**config.mk**
```make
export PLATFORM = asap7
export DESIGN_NAME = reg_write_scheduler
export DESIGN_NICKNAME = d
export VERILOG_FILES = /design/src/rtl/reg_write_scheduler.sv
export SDC_FILE = /design/constraint.sdc
export NUM_CORES = 1
export LEC_CHECK = 0
export BUFFER_PORTS_ARGS = -buffer_cell BUFx2_ASAP7_75t_R
export CAP_MARGIN = 10
export CORE_MARGIN = 1.5
export CORE_UTILIZATION = 43
export CORNER = TC
export DETAILED_ROUTE_END_ITERATION = 10
export PLACE_DENSITY = 0.74
export SYNTH_ARGS = -nofsm -noshare
export SYNTH_HDL_FRONTEND = slang
export SYNTH_SLANG_ARGS = --single-unit
```
**constraint.sdc**
```tcl
# times in ps, capacitances in fF
create_clock -name clk -period 600 [get_ports clk]
set_clock_uncertainty 5 [all_clocks]
set_input_delay 60 -clock clk [delete_from_list [all_inputs] [get_ports clk]]
set_output_delay 60 -clock clk [all_outputs]
set_load 3 [all_outputs]
```
**src/rtl/reg_write_scheduler.sv**
```systemverilog
// Register-file write-port scheduler: merges in-order WB writes with buffered
// long-latency results, drives a registered write stage, and exposes forwarding lookups.
module reg_write_scheduler #(
    parameter int unsigned DEPTH    = 4,
    parameter int unsigned MAX_WAIT = 8
) (
    input  logic                       clk,
    input  logic                       rst,
    input  logic                       wb_we,
    input  logic [4:0]                 wb_reg,
    input  logic [31:0]                wb_data,
    input  logic                       mu_valid,
    input  logic [4:0]                 mu_reg,
    input  logic [31:0]                mu_data,
    output logic                       mu_ready,
    output logic                       RegWrite,
    output logic [4:0]                 WriteReg,
    output logic [31:0]                WriteData,
    input  logic [4:0]                 fwd_reg1,
    input  logic [4:0]                 fwd_reg2,
    output logic                       fwd_hit1,
    output logic                       fwd_hit2,
    output logic [31:0]                fwd_data1,
    output logic [31:0]                fwd_data2,
    output logic                       pipe_stall,
    output logic [$clog2(DEPTH+1)-1:0] pending_cnt
);
    localparam int unsigned PW = $clog2(DEPTH);
    localparam int unsigned CW = $clog2(DEPTH + 1);
    localparam int unsigned WW = $clog2(MAX_WAIT + 1);

    logic [4:0]       ent_reg_q  [DEPTH];
    logic [31:0]      ent_data_q [DEPTH];
    logic [DEPTH-1:0] ent_live_q, ent_live_d;
    logic [PW-1:0]    rptr_q, wptr_q;
    logic [CW-1:0]    cnt_q, cnt_d;
    logic [WW-1:0]    wait_q, wait_d;
    logic             stall_q, stall_d, pop_q;
    logic             we_q, we_d;
    logic [4:0]       waddr_q, waddr_d;
    logic [31:0]      wdata_q, wdata_d;

    logic wb_issue, fifo_empty, push, pop, head_live;

    assign wb_issue   = wb_we && (wb_reg != 5'd0);
    assign fifo_empty = (cnt_q == '0);
    assign mu_ready   = (cnt_q < CW'(DEPTH));
    // mu_reg=0 results are handshaken but never stored.
    assign push       = mu_valid && mu_ready && (mu_reg != 5'd0);
    assign pop        = !wb_issue && !fifo_empty;
    assign head_live  = ent_live_q[rptr_q];

    always_comb begin
        ent_live_d = ent_live_q;
        if (wb_issue) begin
            for (int unsigned i = 0; i < DEPTH; i++) begin
                if (ent_reg_q[i] == wb_reg) ent_live_d[i] = 1'b0;
            end
        end
        if (pop) ent_live_d[rptr_q] = 1'b0;
        // A same-cycle MU result is older than the WB write, so it arrives already dead.
        if (push) ent_live_d[wptr_q] = !(wb_issue && (mu_reg == wb_reg));
    end

    always_comb begin
        cnt_d = cnt_q + CW'(push) - CW'(pop);

        we_d    = 1'b0;
        waddr_d = waddr_q;
        wdata_d = wdata_q;
        if (wb_issue) begin
            we_d    = 1'b1;
            waddr_d = wb_reg;
            wdata_d = wb_data;
        end else if (pop && head_live) begin
            we_d    = 1'b1;
            waddr_d = ent_reg_q[rptr_q];
            wdata_d = ent_data_q[rptr_q];
        end

        if (fifo_empty || pop) begin
            wait_d = '0;
        end else if (wait_q < WW'(MAX_WAIT)) begin
            wait_d = wait_q + WW'(1);
        end else begin
            wait_d = wait_q;
        end

        // Stall drops one edge after the pop that relieved it.
        if (wait_d == WW'(MAX_WAIT)) begin
            stall_d = 1'b1;
        end else if (pop_q) begin
            stall_d = 1'b0;
        end else begin
            stall_d = stall_q;
        end
    end

    always_ff @(posedge clk or negedge rst) begin
        if (!rst) begin
            ent_live_q <= '0;
            rptr_q     <= '0;
            wptr_q     <= '0;
            cnt_q      <= '0;
            wait_q     <= '0;
            stall_q    <= 1'b0;
            pop_q      <= 1'b0;
            we_q       <= 1'b0;
            waddr_q    <= '0;
            wdata_q    <= '0;
        end else begin
            ent_live_q <= ent_live_d;
            if (push) wptr_q <= wptr_q + PW'(1);
            if (pop)  rptr_q <= rptr_q + PW'(1);
            cnt_q      <= cnt_d;
            wait_q     <= wait_d;
            stall_q    <= stall_d;
            pop_q      <= pop;
            we_q       <= we_d;
            waddr_q    <= waddr_d;
            wdata_q    <= wdata_d;
        end
    end

    // Payload storage needs no reset; liveness gates every use.
    always_ff @(posedge clk) begin
        if (push) begin
            ent_reg_q[wptr_q]  <= mu_reg;
            ent_data_q[wptr_q] <= mu_data;
        end
    end

    logic [4:0]  fa [2];
    logic        fh [2];
    logic [31:0] fd [2];

    assign fa[0] = fwd_reg1;
    assign fa[1] = fwd_reg2;

    always_comb begin
        for (int unsigned p = 0; p < 2; p++) begin
            fh[p] = 1'b0;
            fd[p] = '0;
            if (fa[p] != 5'd0) begin
                if (we_q && (waddr_q == fa[p])) begin
                    fh[p] = 1'b1;
                    fd[p] = wdata_q;
                end
                // Walk oldest to youngest so the youngest live match wins.
                for (int unsigned i = 0; i < DEPTH; i++) begin
                    if (ent_live_q[rptr_q + PW'(i)] && (ent_reg_q[rptr_q + PW'(i)] == fa[p])) begin
                        fh[p] = 1'b1;
                        fd[p] = ent_data_q[rptr_q + PW'(i)];
                    end
                end
            end
        end
    end

    assign fwd_hit1    = fh[0];
    assign fwd_data1   = fd[0];
    assign fwd_hit2    = fh[1];
    assign fwd_data2   = fd[1];
    assign RegWrite    = we_q;
    assign WriteReg    = waddr_q;
    assign WriteData   = wdata_q;
    assign pipe_stall  = stall_q;
    assign pending_cnt = cnt_q;
endmodule

```
==> qor.txt, run 1 <==
Synth Flop Type: DFFHQNx1
Clk sinks: 203
Lkg Pwr: 0.264 uW
CP required: 535 ps
Avg Cell Area, Syn: 0.116 sq um
Final #Nets: 2,505
HPWL after DPL: 5.36 mm
Simple-gate portion of the synthesized area: 0.247
Fin cells: 2,604
Pwr/cell area: 15,300 nW/um^2
TritonCTS clock tree: built
TritonCTS buffer count: 14
Remaining global-route overflow: 0
Core box area: 596 sq um
DRC: 0
Status: complete, but fails checks
RePlAce Congestion: 0.653
Vias in the first global route: 18,200
Main combinational cell family by area after synthesis: compound AO/OA/AOI/OAI gates
Post-route setup slack: -12.0 ps
Tcrit/Tclk final: 1.02
Ys async rst share: 0.271
Post-synth cell types: 41
H-tree Lvls: 1
Crit Path Category: flop to output pin
Final hold violations: 4
Clock-pin transition on the worst setup and hold timing paths: 19 ps
Post-synthesis adder-cell area fraction: 0.00130
Initial Util: 0.434
Vias: 21,400
ANT nets after route: 0
Synthesized instance count: 2,226
FP Rows: 90
Post-synthesis sequential area ratio: 0.247
CP arrival: 547 ps
First DRT Iteration DRCs: 521
Final Instance Area: 291 sq um
Via-to-Cell Ratio: 8.22
First-pass GRT wire length: 10.5 mm
CP Capture Type: output pin
Footprint of the multi-input gates: 178 sq um
Setup crit start kind: flop
Port buffer count: 196
Max FO, Critical Path: 57
Synthesized cell area: 259 sq um
Wire per inst: 2.81 microns
Relative slew slack: 0.122
Full die area: 758 sq um
Die height: 27.5 microns
Ports: 197
Tot GR Track Use: 0.108
Complex-gate fraction of the synthesized area: 0.389
Min-delay worst type: primary input to asynchronous set/reset pin
DR pass1 iterations: 4
Violated checks: hold timing, setup timing
Ant diodes: 0
Clk Latency, worst-skew pair: 82 ps
Largest area contributor in the netlist: DFFHQNx1
Min cycle time layout: 612 ps
Storage element area: 64.0 sq um
Unrepaired setup endpoints after global routing: yes
Number of setup violations in the final report: 18
Yosys top cell area share: 0.167
Share of cells above drive strength 1: 0.409
Max-cap violations: 0
Post-synthesis xor/xnor area fraction: 0.0378
Final WL: 7.32 mm
Max Slew Vio Count: 0
Flops & latches, synth: 203
Clock Path Buffers: 3
Largest net degree at the start of global routing: 132
Synthesis-to-finish area growth: 12.4%
Clk root buf: BUFx8
Fmax: 1630 MHz
Placed Instance Area: 270 sq um
Die X: 27.5 microns
Fillcell total: 2,898
Placed Cells: 2,493
Synth Warn #: 1
Slew @ Worst Pin: 281 ps
WHS: -4.19 ps
Synth area leaders: DFFHQNx1, AO21x1, OA21x2
Max IR drop VDD: 0.00658 V
[cell usage after synthesis (3+ instances only)]
master and n:
INVx1 103, AOI221x1 18, BUFx6f 3, XOR2x2 31, AND2x2 207, OA31x2 11, NAND2x1 140, AND3x1 26
AND4x1 3, NOR3x1 6, AO21x1 384, OA211x2 66, DFFHQNx1 148, AOI21x1 119, OR2x2 30, OR4x1 4
AO22x1 36, OAI21x1 21, AO211x2 7, OR5x1 6, AOI211x1 38, NOR2x1 234, BUFx2 194, OR3x1 56
BUFx3 8, DFFASRHQNx1 55, XNOR2x2 30, AO221x1 6, OA21x2 218, AOI22x1 3, AND5x1 5
[critical path, cell delays in order, from the launching register on]
cell	delay [ps]
DFFASRHQNx1	63
BUFx6f	27
BUFx6f	20
BUFx12f	17
AND2x4	21
AO211x2	26
AND3x1	34
AOI21x1	15
BUFx6f	28
AND2x4	55
AO21x1	21
OA211x2	32
OA21x2	25
BUFx3	22
[registers in the layout, indices dropped and copies added, names as in the netlist]
register and cells:
RegWrite 1, pop_q 1, ent_reg_q 20, pending_cnt 3
ent_data_q 128, WriteData 32, WriteReg 5, wptr_q 2
wait_q 4, pipe_stall 1, ent_live_q 4, rptr_q 2
[logic make-up (layout without fill, tap and decap cells)]
logic type,after synthesis,in the layout
compound gates,930,933
xor+xnor,61,61
fa+ha+maj,2,2
buf+inv,310,451
flops,203,203
other cells,1,55
simple gates,719,719
[metal layers]
layer	vias up	GRT usage	wire length, microns	part of all wire
M5	4	0.0244	262	0.036
M4	215	0.0387	1090	0.15
M2	11500	0.273	2800	0.38
M6	4	0.00121	0	0
M1	7987	-	-	-
M7	-	0.00205	15	0.0020
M3	1710	0.192	3160	0.43
[path summary, 6_finish.rpt]
path | from | to | slack, ps | cells past startpoint
worst max-delay path | rptr_q[0] | fwd_data2[13] | -12 | 13
worst min-delay path | rst | WriteData[9] | -4 | 2
worst max register to register | rptr_q[0] | WriteData[15] | 188 | 10
worst min register to register | wait_q[3] | wait_q[3] | 53 | 1
max in group asynchronous | rst | pending_cnt[0] | 516 | 2
min in group clk | mu_reg[1] | ent_reg_q[3][1] | 4 | 2
[stage by stage]
| stage | setup WS (ps) | TNS (ps) | utilization | total power (uW) |
|---|---|---|---|---|
| 3_3_place_gp | 38.8 | 0 | 0.454 | 3800 |
| 4_1_cts | 0.534 | 0 | 0.471 | 4210 |
| 6_report | -12.0 | -135 | 0.488 | 4450 |
| 5_1_grt | -19.1 | -383 | 0.488 | 4580 |
| 3_5_place_dp | 30.4 | 0 | 0.454 | 3850 |
| 2_1_floorplan | 134 | 0 | - | 3450 |
[what timing repair did]
action,4_1_cts,5_1_grt
pin swaps,12,78
hold buffers,30,2
setup endpoints to repair,65,57
gates resized for setup,25,147
setup buffers,7,31
hold endpoints to repair,118,5
cloned,10,5
[power breakdown]
group	switching, uW	internal, uW
clock network	147	165
logic	1590	1530
registers	251	765
[area by class of cell]
| class | instances | share of cell area |
|---|---|---|
| tie | 55 | 0.00827 |
| clock buffer | 20 | 0.0163 |
| inverter | 104 | 0.0162 |
| clock inverter | 4 | 0.00185 |
| sequential | 203 | 0.220 |
| timing repair inverter | 2 | 0.000551 |
| timing repair buffer | 321 | 0.108 |
| multi-input combinational | 1715 | 0.611 |
| tap | 180 | 0.0180 |
[cell usage in the layout (no fill, tap or decap), types with 38 or more instances in the layout]
cell type / instances
BUFx3: 55
DFFASRHQNx1: 55
TIEHIx1: 55
OA21x2: 218
INVx1: 102
OA211x2: 66
OR3x1: 56
BUFx6f: 44
DFFHQNx1: 148
AND2x2: 188
AO21x1: 378
AOI21x1: 119
AOI211x1: 38
BUFx2: 201
NOR2x1: 233
NAND2x1: 137
No activity file was read; power rests on OpenSTA's default activity.
==> inputs of run 2 (changes only) <==
--- a/config.mk
+++ b/config.mk
@@ -10,6 +10,7 @@
 export CORE_MARGIN = 1.5
 export CORE_UTILIZATION = 43
 export CORNER = TC
+export CTS_BUF_LIST = BUFx8_ASAP7_75t_R
 export DETAILED_ROUTE_END_ITERATION = 10
 export PLACE_DENSITY = 0.74
 export SYNTH_ARGS = -nofsm -noshare
==> run 2 against run 1 <==
Compared with the run above:
- the run ends with setup timing unresolved
- flip-flop and latch count unchanged
- fmax fell by 0.90%
- wire length grew 0.44%
- die area is the same
- critical path type unchanged
- critical endpoint is now fwd_data2[6]
==> qor.txt, run 2 (same netlist as run 1, synthesis figures left out) <==
Max IR drop VDD: 0.00765 V (was 0.00658 V)
Crit-path most repeated cell: BUFx6f (unchanged)
M3 wire len: 3.14 mm (was 3.16 mm)
Power Total: 4440 uW (was 4450 uW)
Die height: 27.5 microns (unchanged)
Largest net degree at the start of global routing: 132 (unchanged)
Final hold violations: 0 (was 4)
M4 wire len: 1.09 mm (about the same)
Fmax: 1620 MHz (was 1630 MHz)
FP Rows: 90 (unchanged)
Via-to-Cell Ratio: 8.26 (was 8.22)
Clk sinks: 203 (unchanged)
Slew @ Worst Pin: 279 ps (was 281 ps)
Crit Path Category: flop to output pin (unchanged)
Tcrit/Tclk final: 1.03 (was 1.02)
CP Buf/Inv Count: 4 (was 5)
Max FO, Critical Path: 57 (unchanged)
CP arrival: 553 ps (was 547 ps)
Max FFs per register: 128 (unchanged)
ANT nets after route: 0 (unchanged)
Clk root buf: BUFx8 (unchanged)
Max-cap violations: 0 (unchanged)
CP required: 535 ps (about the same)
Port buffer count: 196 (unchanged)
Synthesis-to-finish area growth: 12.9% (was 12.4%)
Clock Path Buffers: 3 (unchanged)
TritonCTS buffer count: 26 (was 14)
Post-route setup slack: -17.5 ps (was -12.0 ps)
Clk Latency, worst-skew pair: 85 ps (was 82 ps)
Crit path max-delay cell type: DFFASRHQNx1 (unchanged)
Flop2flop setup slack: 188 ps (about the same)
DRC: 0 (unchanged)
Share of cells above drive strength 1: 0.412 (was 0.409)
R2R Path End: WriteData[5] (was WriteData[15])
Commonest non-fill, non-tap cell in the layout: AO21x1 (unchanged)
First-pass GRT wire length: 10.6 mm (was 10.5 mm)
Clock-pin transition on the worst setup and hold timing paths: 15 ps (was 19 ps)
TritonCTS clock tree: built (unchanged)
Wire per inst: 2.80 microns (was 2.81 microns)
Hold wc startpoint: mu_reg[4]
Min cycle time layout: 618 ps (was 612 ps)
Hold path endpoint: ent_reg_q[2][4]
R2R depth: 10 (unchanged)
Status: complete, but fails checks (unchanged)
Hold Path Cell Cnt: 2
First DRT Iteration DRCs: 555 (was 521)
CP Cell Sequence: BUFx6f, BUFx6f, OA211x2, OR3x1, AOI21x1, BUFx6f, AOI211x1, OA211x2, OA21x2, BUFx6f (was BUFx6f, BUFx6f, BUFx12f, AND2x4, AO211x2, AND3x1, AOI21x1, BUFx6f, AND2x4, AO21x1, OA211x2, OA21x2, BUFx3)
Ant diodes: 0 (unchanged)
Fin cells: 2,629 (was 2,604)
DR pass1 iterations: 6 (was 4)
Vias in the first global route: 18,400 (was 18,200)
Critical path's largest stage delay: 64 ps (was 63 ps)
Number of setup violations in the final report: 20 (was 18)
Final WL: 7.35 mm (was 7.32 mm)
Commonest cells after routing, fill and taps aside: AO21x1, NOR2x1, OA21x2 (unchanged)
Setup crit start kind: flop (unchanged)
Relative slew slack: 0.129 (was 0.122)
Ports: 197 (unchanged)
Die X: 27.5 microns (unchanged)
Pwr/cell area: 15,200 nW/um^2 (was 15,300 nW/um^2)
M2 Routed Length: 2.82 mm (was 2.80 mm)
CP Capture Type: output pin (unchanged)
Tot GR Track Use: 0.108 (about the same)
Vias: 21,700 (was 21,400)
Lkg Pwr: 0.267 uW (was 0.264 uW)
Violated checks: setup timing (was hold timing, setup timing)
RePlAce Congestion: 0.653 (unchanged)
Full die area: 758 sq um (unchanged)
Core box area: 596 sq um (unchanged)
Highest metal used: M7 (unchanged)
HPWL after DPL: 5.36 mm (unchanged)
Unrepaired setup endpoints after global routing: yes (unchanged)
Placed Cells: 2,493 (unchanged)
Remaining global-route overflow: 0 (unchanged)
Initial Util: 0.434 (unchanged)
Top reg by flops: ent_data_q (unchanged)
Min-delay worst type: primary input to flop (was primary input to asynchronous set/reset pin)
Max Slew Vio Count: 0 (unchanged)
Fillcell total: 2,936 (was 2,898)
Crit path max-delay family: compound AO/OA/AOI/OAI gates (unchanged)
RR Startpoint: rptr_q[0] (unchanged)
Final #Nets: 2,518 (was 2,505)
H-tree Lvls: 1 (unchanged)
run 2: cell type report:
type / count / area (sq um) / area share
multi-input cells: 1715 / 177 / 0.605
clock buffers: 31 / 5.42 / 0.0186
well taps: 180 / 5.25 / 0.0180
inverters: 104 / 4.71 / 0.0161
clock inverters: 17 / 0.919 / 0.00314
flip-flops and latches: 203 / 64.0 / 0.219
repair buffers: 322 / 32.5 / 0.111
tie cells: 55 / 2.41 / 0.00823
repair inverters: 2 / 0.160 / 0.000549
run 2: metal layers:
layer	vias to the layer above	track usage
M1	8025	-
M5	13	0.0270
M7	-	0.00205
M3	1780	0.191
M4	243	0.0369
M2	11600	0.275
M6	10	0.00121
run 2: metrics by stage:
stage	instance area, sq um	setup slack (ps)	hold WS [ps]	setup TNS [ps]	util
2_1_floorplan	261	134	33.8	0	-
3_3_place_gp	270	38.8	52.5	0	0.454
3_5_place_dp	270	30.4	53.0	0	0.454
4_1_cts	283	0.0209	0.717	0	0.475
5_1_grt	292	-17.2	2.42	-367	0.491
6_report	292	-17.5	6.04	-199	0.491
run 2: worst max-delay path by stage:
stage                          to  cells past startpoint  slack [ps]      start
floorplan            fwd_data2[0]                     11         134  rptr_q[0]
finish               fwd_data2[6]                     10         -18  rptr_q[0]
detailed placement   fwd_data2[1]                     10          30  rptr_q[0]
global placement    fwd_data2[12]                     10          39  rptr_q[0]
global route        fwd_data2[10]                     15         -17  rptr_q[0]
CTS                 fwd_data2[18]                     11        0.02  rptr_q[0]
run 2: power breakdown:
part	switching, uW	internal (uW)
combinational	1580	1510
sequential	250	765
clock	151	181
run 2: what timing repair did:
action / in CTS / in global routing
hold buffers: 37 / 0
endpoints found under the setup margin: 66 / 57
gates resized for setup: 34 / 147
gates cloned: 10 / 9
hold endpoints to repair: 140 / 0
setup buffers: 7 / 24
pin swaps: 19 / 88
==> inputs of run 3 (changes only) <==
--- a/config.mk
+++ b/config.mk
@@ -13,6 +13,7 @@
 export CTS_BUF_LIST = BUFx8_ASAP7_75t_R
 export DETAILED_ROUTE_END_ITERATION = 10
 export PLACE_DENSITY = 0.74
+export SKIP_CTS_REPAIR_TIMING = 1
 export SYNTH_ARGS = -nofsm -noshare
 export SYNTH_HDL_FRONTEND = slang
 export SYNTH_SLANG_ARGS = --single-unit
==> run 3 against run 2 <==
Compared with the run above:
- wire length fell by 2.4%
- cell area fell by 2.2%
- count of clock-buffer cells in the layout did not move
- combinational power fell by 3%
- die area did not move
- fmax fell by 2.0%
- worst hold slack got worse by 2.1 ps
- setup slack got worse by 12 ps
- clock power barely moved
- the flow still finishes with violations (setup timing)
- utilization fell by 1.1 points
- largest cell class unchanged
==> qor.txt, run 3 (same netlist as run 1, synthesis figures left out) <==
Final hold violations: 0 (unchanged)
Vias in the first global route: 17,900 (was 18,400)
HPWL after DPL: 5.36 mm (unchanged)
Fmax: 1590 MHz (was 1620 MHz)
Commonest non-fill, non-tap cell in the layout: AO21x1 (unchanged)
Combinational Power Share: 0.690 (was 0.697)
Hold wc startpoint: mu_reg[0] (was mu_reg[4])
Clk pwr share: 0.076 (was 0.075)
Top reg by flops: ent_data_q (unchanged)
Crit Path Category: flop to output pin (unchanged)
Max Slew Vio Count: 0 (unchanged)
Power Total: 4330 uW (was 4440 uW)
Psw: 1960 uW (was 1990 uW)
Sw Share: 0.451 (was 0.447)
Clk Latency, worst-skew pair: 84 ps (was 85 ps)
Unrepaired setup endpoints after global routing: yes (unchanged)
Setup crit start: rptr_q[0] (unchanged)
Tcrit/Tclk final: 1.05 (was 1.03)
CP required: 535 ps (about the same)
M4 wire len: 1.04 mm (was 1.09 mm)
Crit-path most repeated cell: BUFx6f (unchanged)
Fillcell total: 2,982 (was 2,936)
TritonCTS buffer count: 26 (unchanged)
Crit path max-delay cell type: DFFASRHQNx1 (unchanged)
Setup TNS: -447 ps (was -199 ps)
Fin cells: 2,600 (was 2,629)
Status: complete, but fails checks (unchanged)
Highest metal used: M5 (was M7)
TritonCTS clock tree: built (unchanged)
Pwr/cell area: 15,200 nW/um^2 (about the same)
Relative slew slack: 0.132 (was 0.129)
M3 wire len: 3.07 mm (was 3.14 mm)
Violated checks: setup timing (unchanged)
RePlAce Congestion: 0.653 (unchanged)
Max-cap violations: 0 (unchanged)
Max FO, Critical Path: 57 (unchanged)
Die X: 27.5 microns (unchanged)
Setup WS pre-CTS: 30.4 ps (unchanged)
Critical path's largest stage delay: 68 ps (was 64 ps)
Final Util: 0.480 (was 0.491)
Clk root buf: BUFx8 (unchanged)
Initial Util: 0.434 (unchanged)
Footprint of the multi-input gates: 177 sq um (about the same)
Via-to-Cell Ratio: 8.15 (was 8.26)
Slew @ Worst Pin: 278 ps (was 279 ps)
Internal Pwr Total: 2380 uW (was 2460 uW)
CP Capture Type: output pin (unchanged)
Die height: 27.5 microns (unchanged)
Final WL: 7.18 mm (was 7.35 mm)
Share of cells above drive strength 1: 0.401 (was 0.412)
Post-route setup slack: -30.0 ps (was -17.5 ps)
Vias: 21,200 (was 21,700)
Max IR drop VDD: 0.00646 V (was 0.00765 V)
First-pass GRT wire length: 10.3 mm (was 10.6 mm)
Crit path max-delay family: compound AO/OA/AOI/OAI gates (unchanged)
ANT nets after route: 0 (unchanged)
Max FFs per register: 128 (unchanged)
Clk sinks: 203 (unchanged)
CP Cell Sequence: BUFx6f, BUFx6f, OA211x2, OR3x1, AOI21x1, BUFx6f, AOI211x1, OA211x2, OA21x2, BUFx3 (was BUFx6f, BUFx6f, OA211x2, OR3x1, AOI21x1, BUFx6f, AOI211x1, OA211x2, OA21x2, BUFx6f)
Full die area: 758 sq um (unchanged)
Storage element area: 64.0 sq um (unchanged)
Number of setup violations in the final report: 20 (unchanged)
Synthesis-to-finish area growth: 10.5% (was 12.9%)
Sequential power share: 0.234 (was 0.229)
Ant diodes: 0 (unchanged)
Clock-pin transition on the worst setup and hold timing paths: 16 ps (was 15 ps)
Ports: 197 (unchanged)
DR pass1 iterations: 4 (was 6)
CP Buf/Inv Count: 4 (unchanged)
Core box area: 596 sq um (unchanged)
First DRT Iteration DRCs: 578 (was 555)
Setup crit start kind: flop (unchanged)
FP Rows: 90 (unchanged)
DRC: 0 (unchanged)
Port buffer count: 196 (unchanged)
Tot GR Track Use: 0.105 (was 0.108)
M2 Routed Length: 2.80 mm (was 2.82 mm)
Clock Path Buffers: 3 (unchanged)
Largest net degree at the start of global routing: 132 (unchanged)
Min cycle time layout: 630 ps (was 618 ps)
CP arrival: 565 ps (was 553 ps)
Wire per inst: 2.76 microns (was 2.80 microns)
Placed Cells: 2,493 (unchanged)
RR Startpoint: rptr_q[1] (was rptr_q[0])
Min-delay worst type: primary input to flop (unchanged)
Commonest cells after routing, fill and taps aside: AO21x1, NOR2x1, OA21x2 (unchanged)
H-tree Lvls: 1 (unchanged)
Remaining global-route overflow: 0 (unchanged)
Final #Nets: 2,489 (was 2,518)
Lkg Pwr: 0.252 uW (was 0.267 uW)
## run 3: cell count changes in the layout (fill, tap and decap cells not counted), sizes merged
cell,delta
BUF,-29
## run 3: path summary, 6_finish.rpt
check,cells past startpoint,slack (ps),endpoint
worst max-delay path,10,-30,fwd_data2[6]
worst min-delay path,2,4,ent_reg_q[0][0]
worst max register to register,8,178,WriteData[5]
worst min register to register,1,53,wait_q[3]
max in group asynchronous,3,503,ent_live_q[2]
min in group asynchronous,3,14,WriteData[9]
## run 3: stage by stage
stage	area, sq um	hold slack, ps
2_1_floorplan	261	33.8
3_3_place_gp	270	52.5
3_5_place_dp	270	53.0
4_1_cts	277	-11.4
5_1_grt	286	0.131
6_report	286	3.98
## run 3: worst register-to-register path, stage delays in order (launching register included)
cell         delay, ps
DFFASRHQNx1         60
BUFx6f              26
INVx5               18
BUFx6f              36
BUFx24              83
AOI21x1             98
AO21x1              39
NAND2x1             11
OA21x2              28
## run 3: metal layers
layer,global-route usage,up-vias
M6,0,0
M5,0.0241,0
M7,0,-
M1,-,7967
M4,0.0405,200
M3,0.185,1625
M2,0.267,11400
## run 3: power groups by stage
stage,combinational [uW],clock [uW],sequential (uW)
6_report,2990,331,1010
5_1_grt,3100,348,1030
4_1_cts,2830,334,1010
3_5_place_dp,2830,0,1020
3_3_place_gp,2780,0,1020
2_1_floorplan,2470,0,979
## run 3: final cells by class
class                      instances  area share
tie                               55     0.00841
tap                              180      0.0184
clock buffer                      31      0.0190
multi-input combinational       1715       0.618
inverter                         104      0.0165
timing repair inverter             2    0.000510
clock inverter                    17     0.00321
timing repair buffer             293      0.0920
sequential                       203       0.224
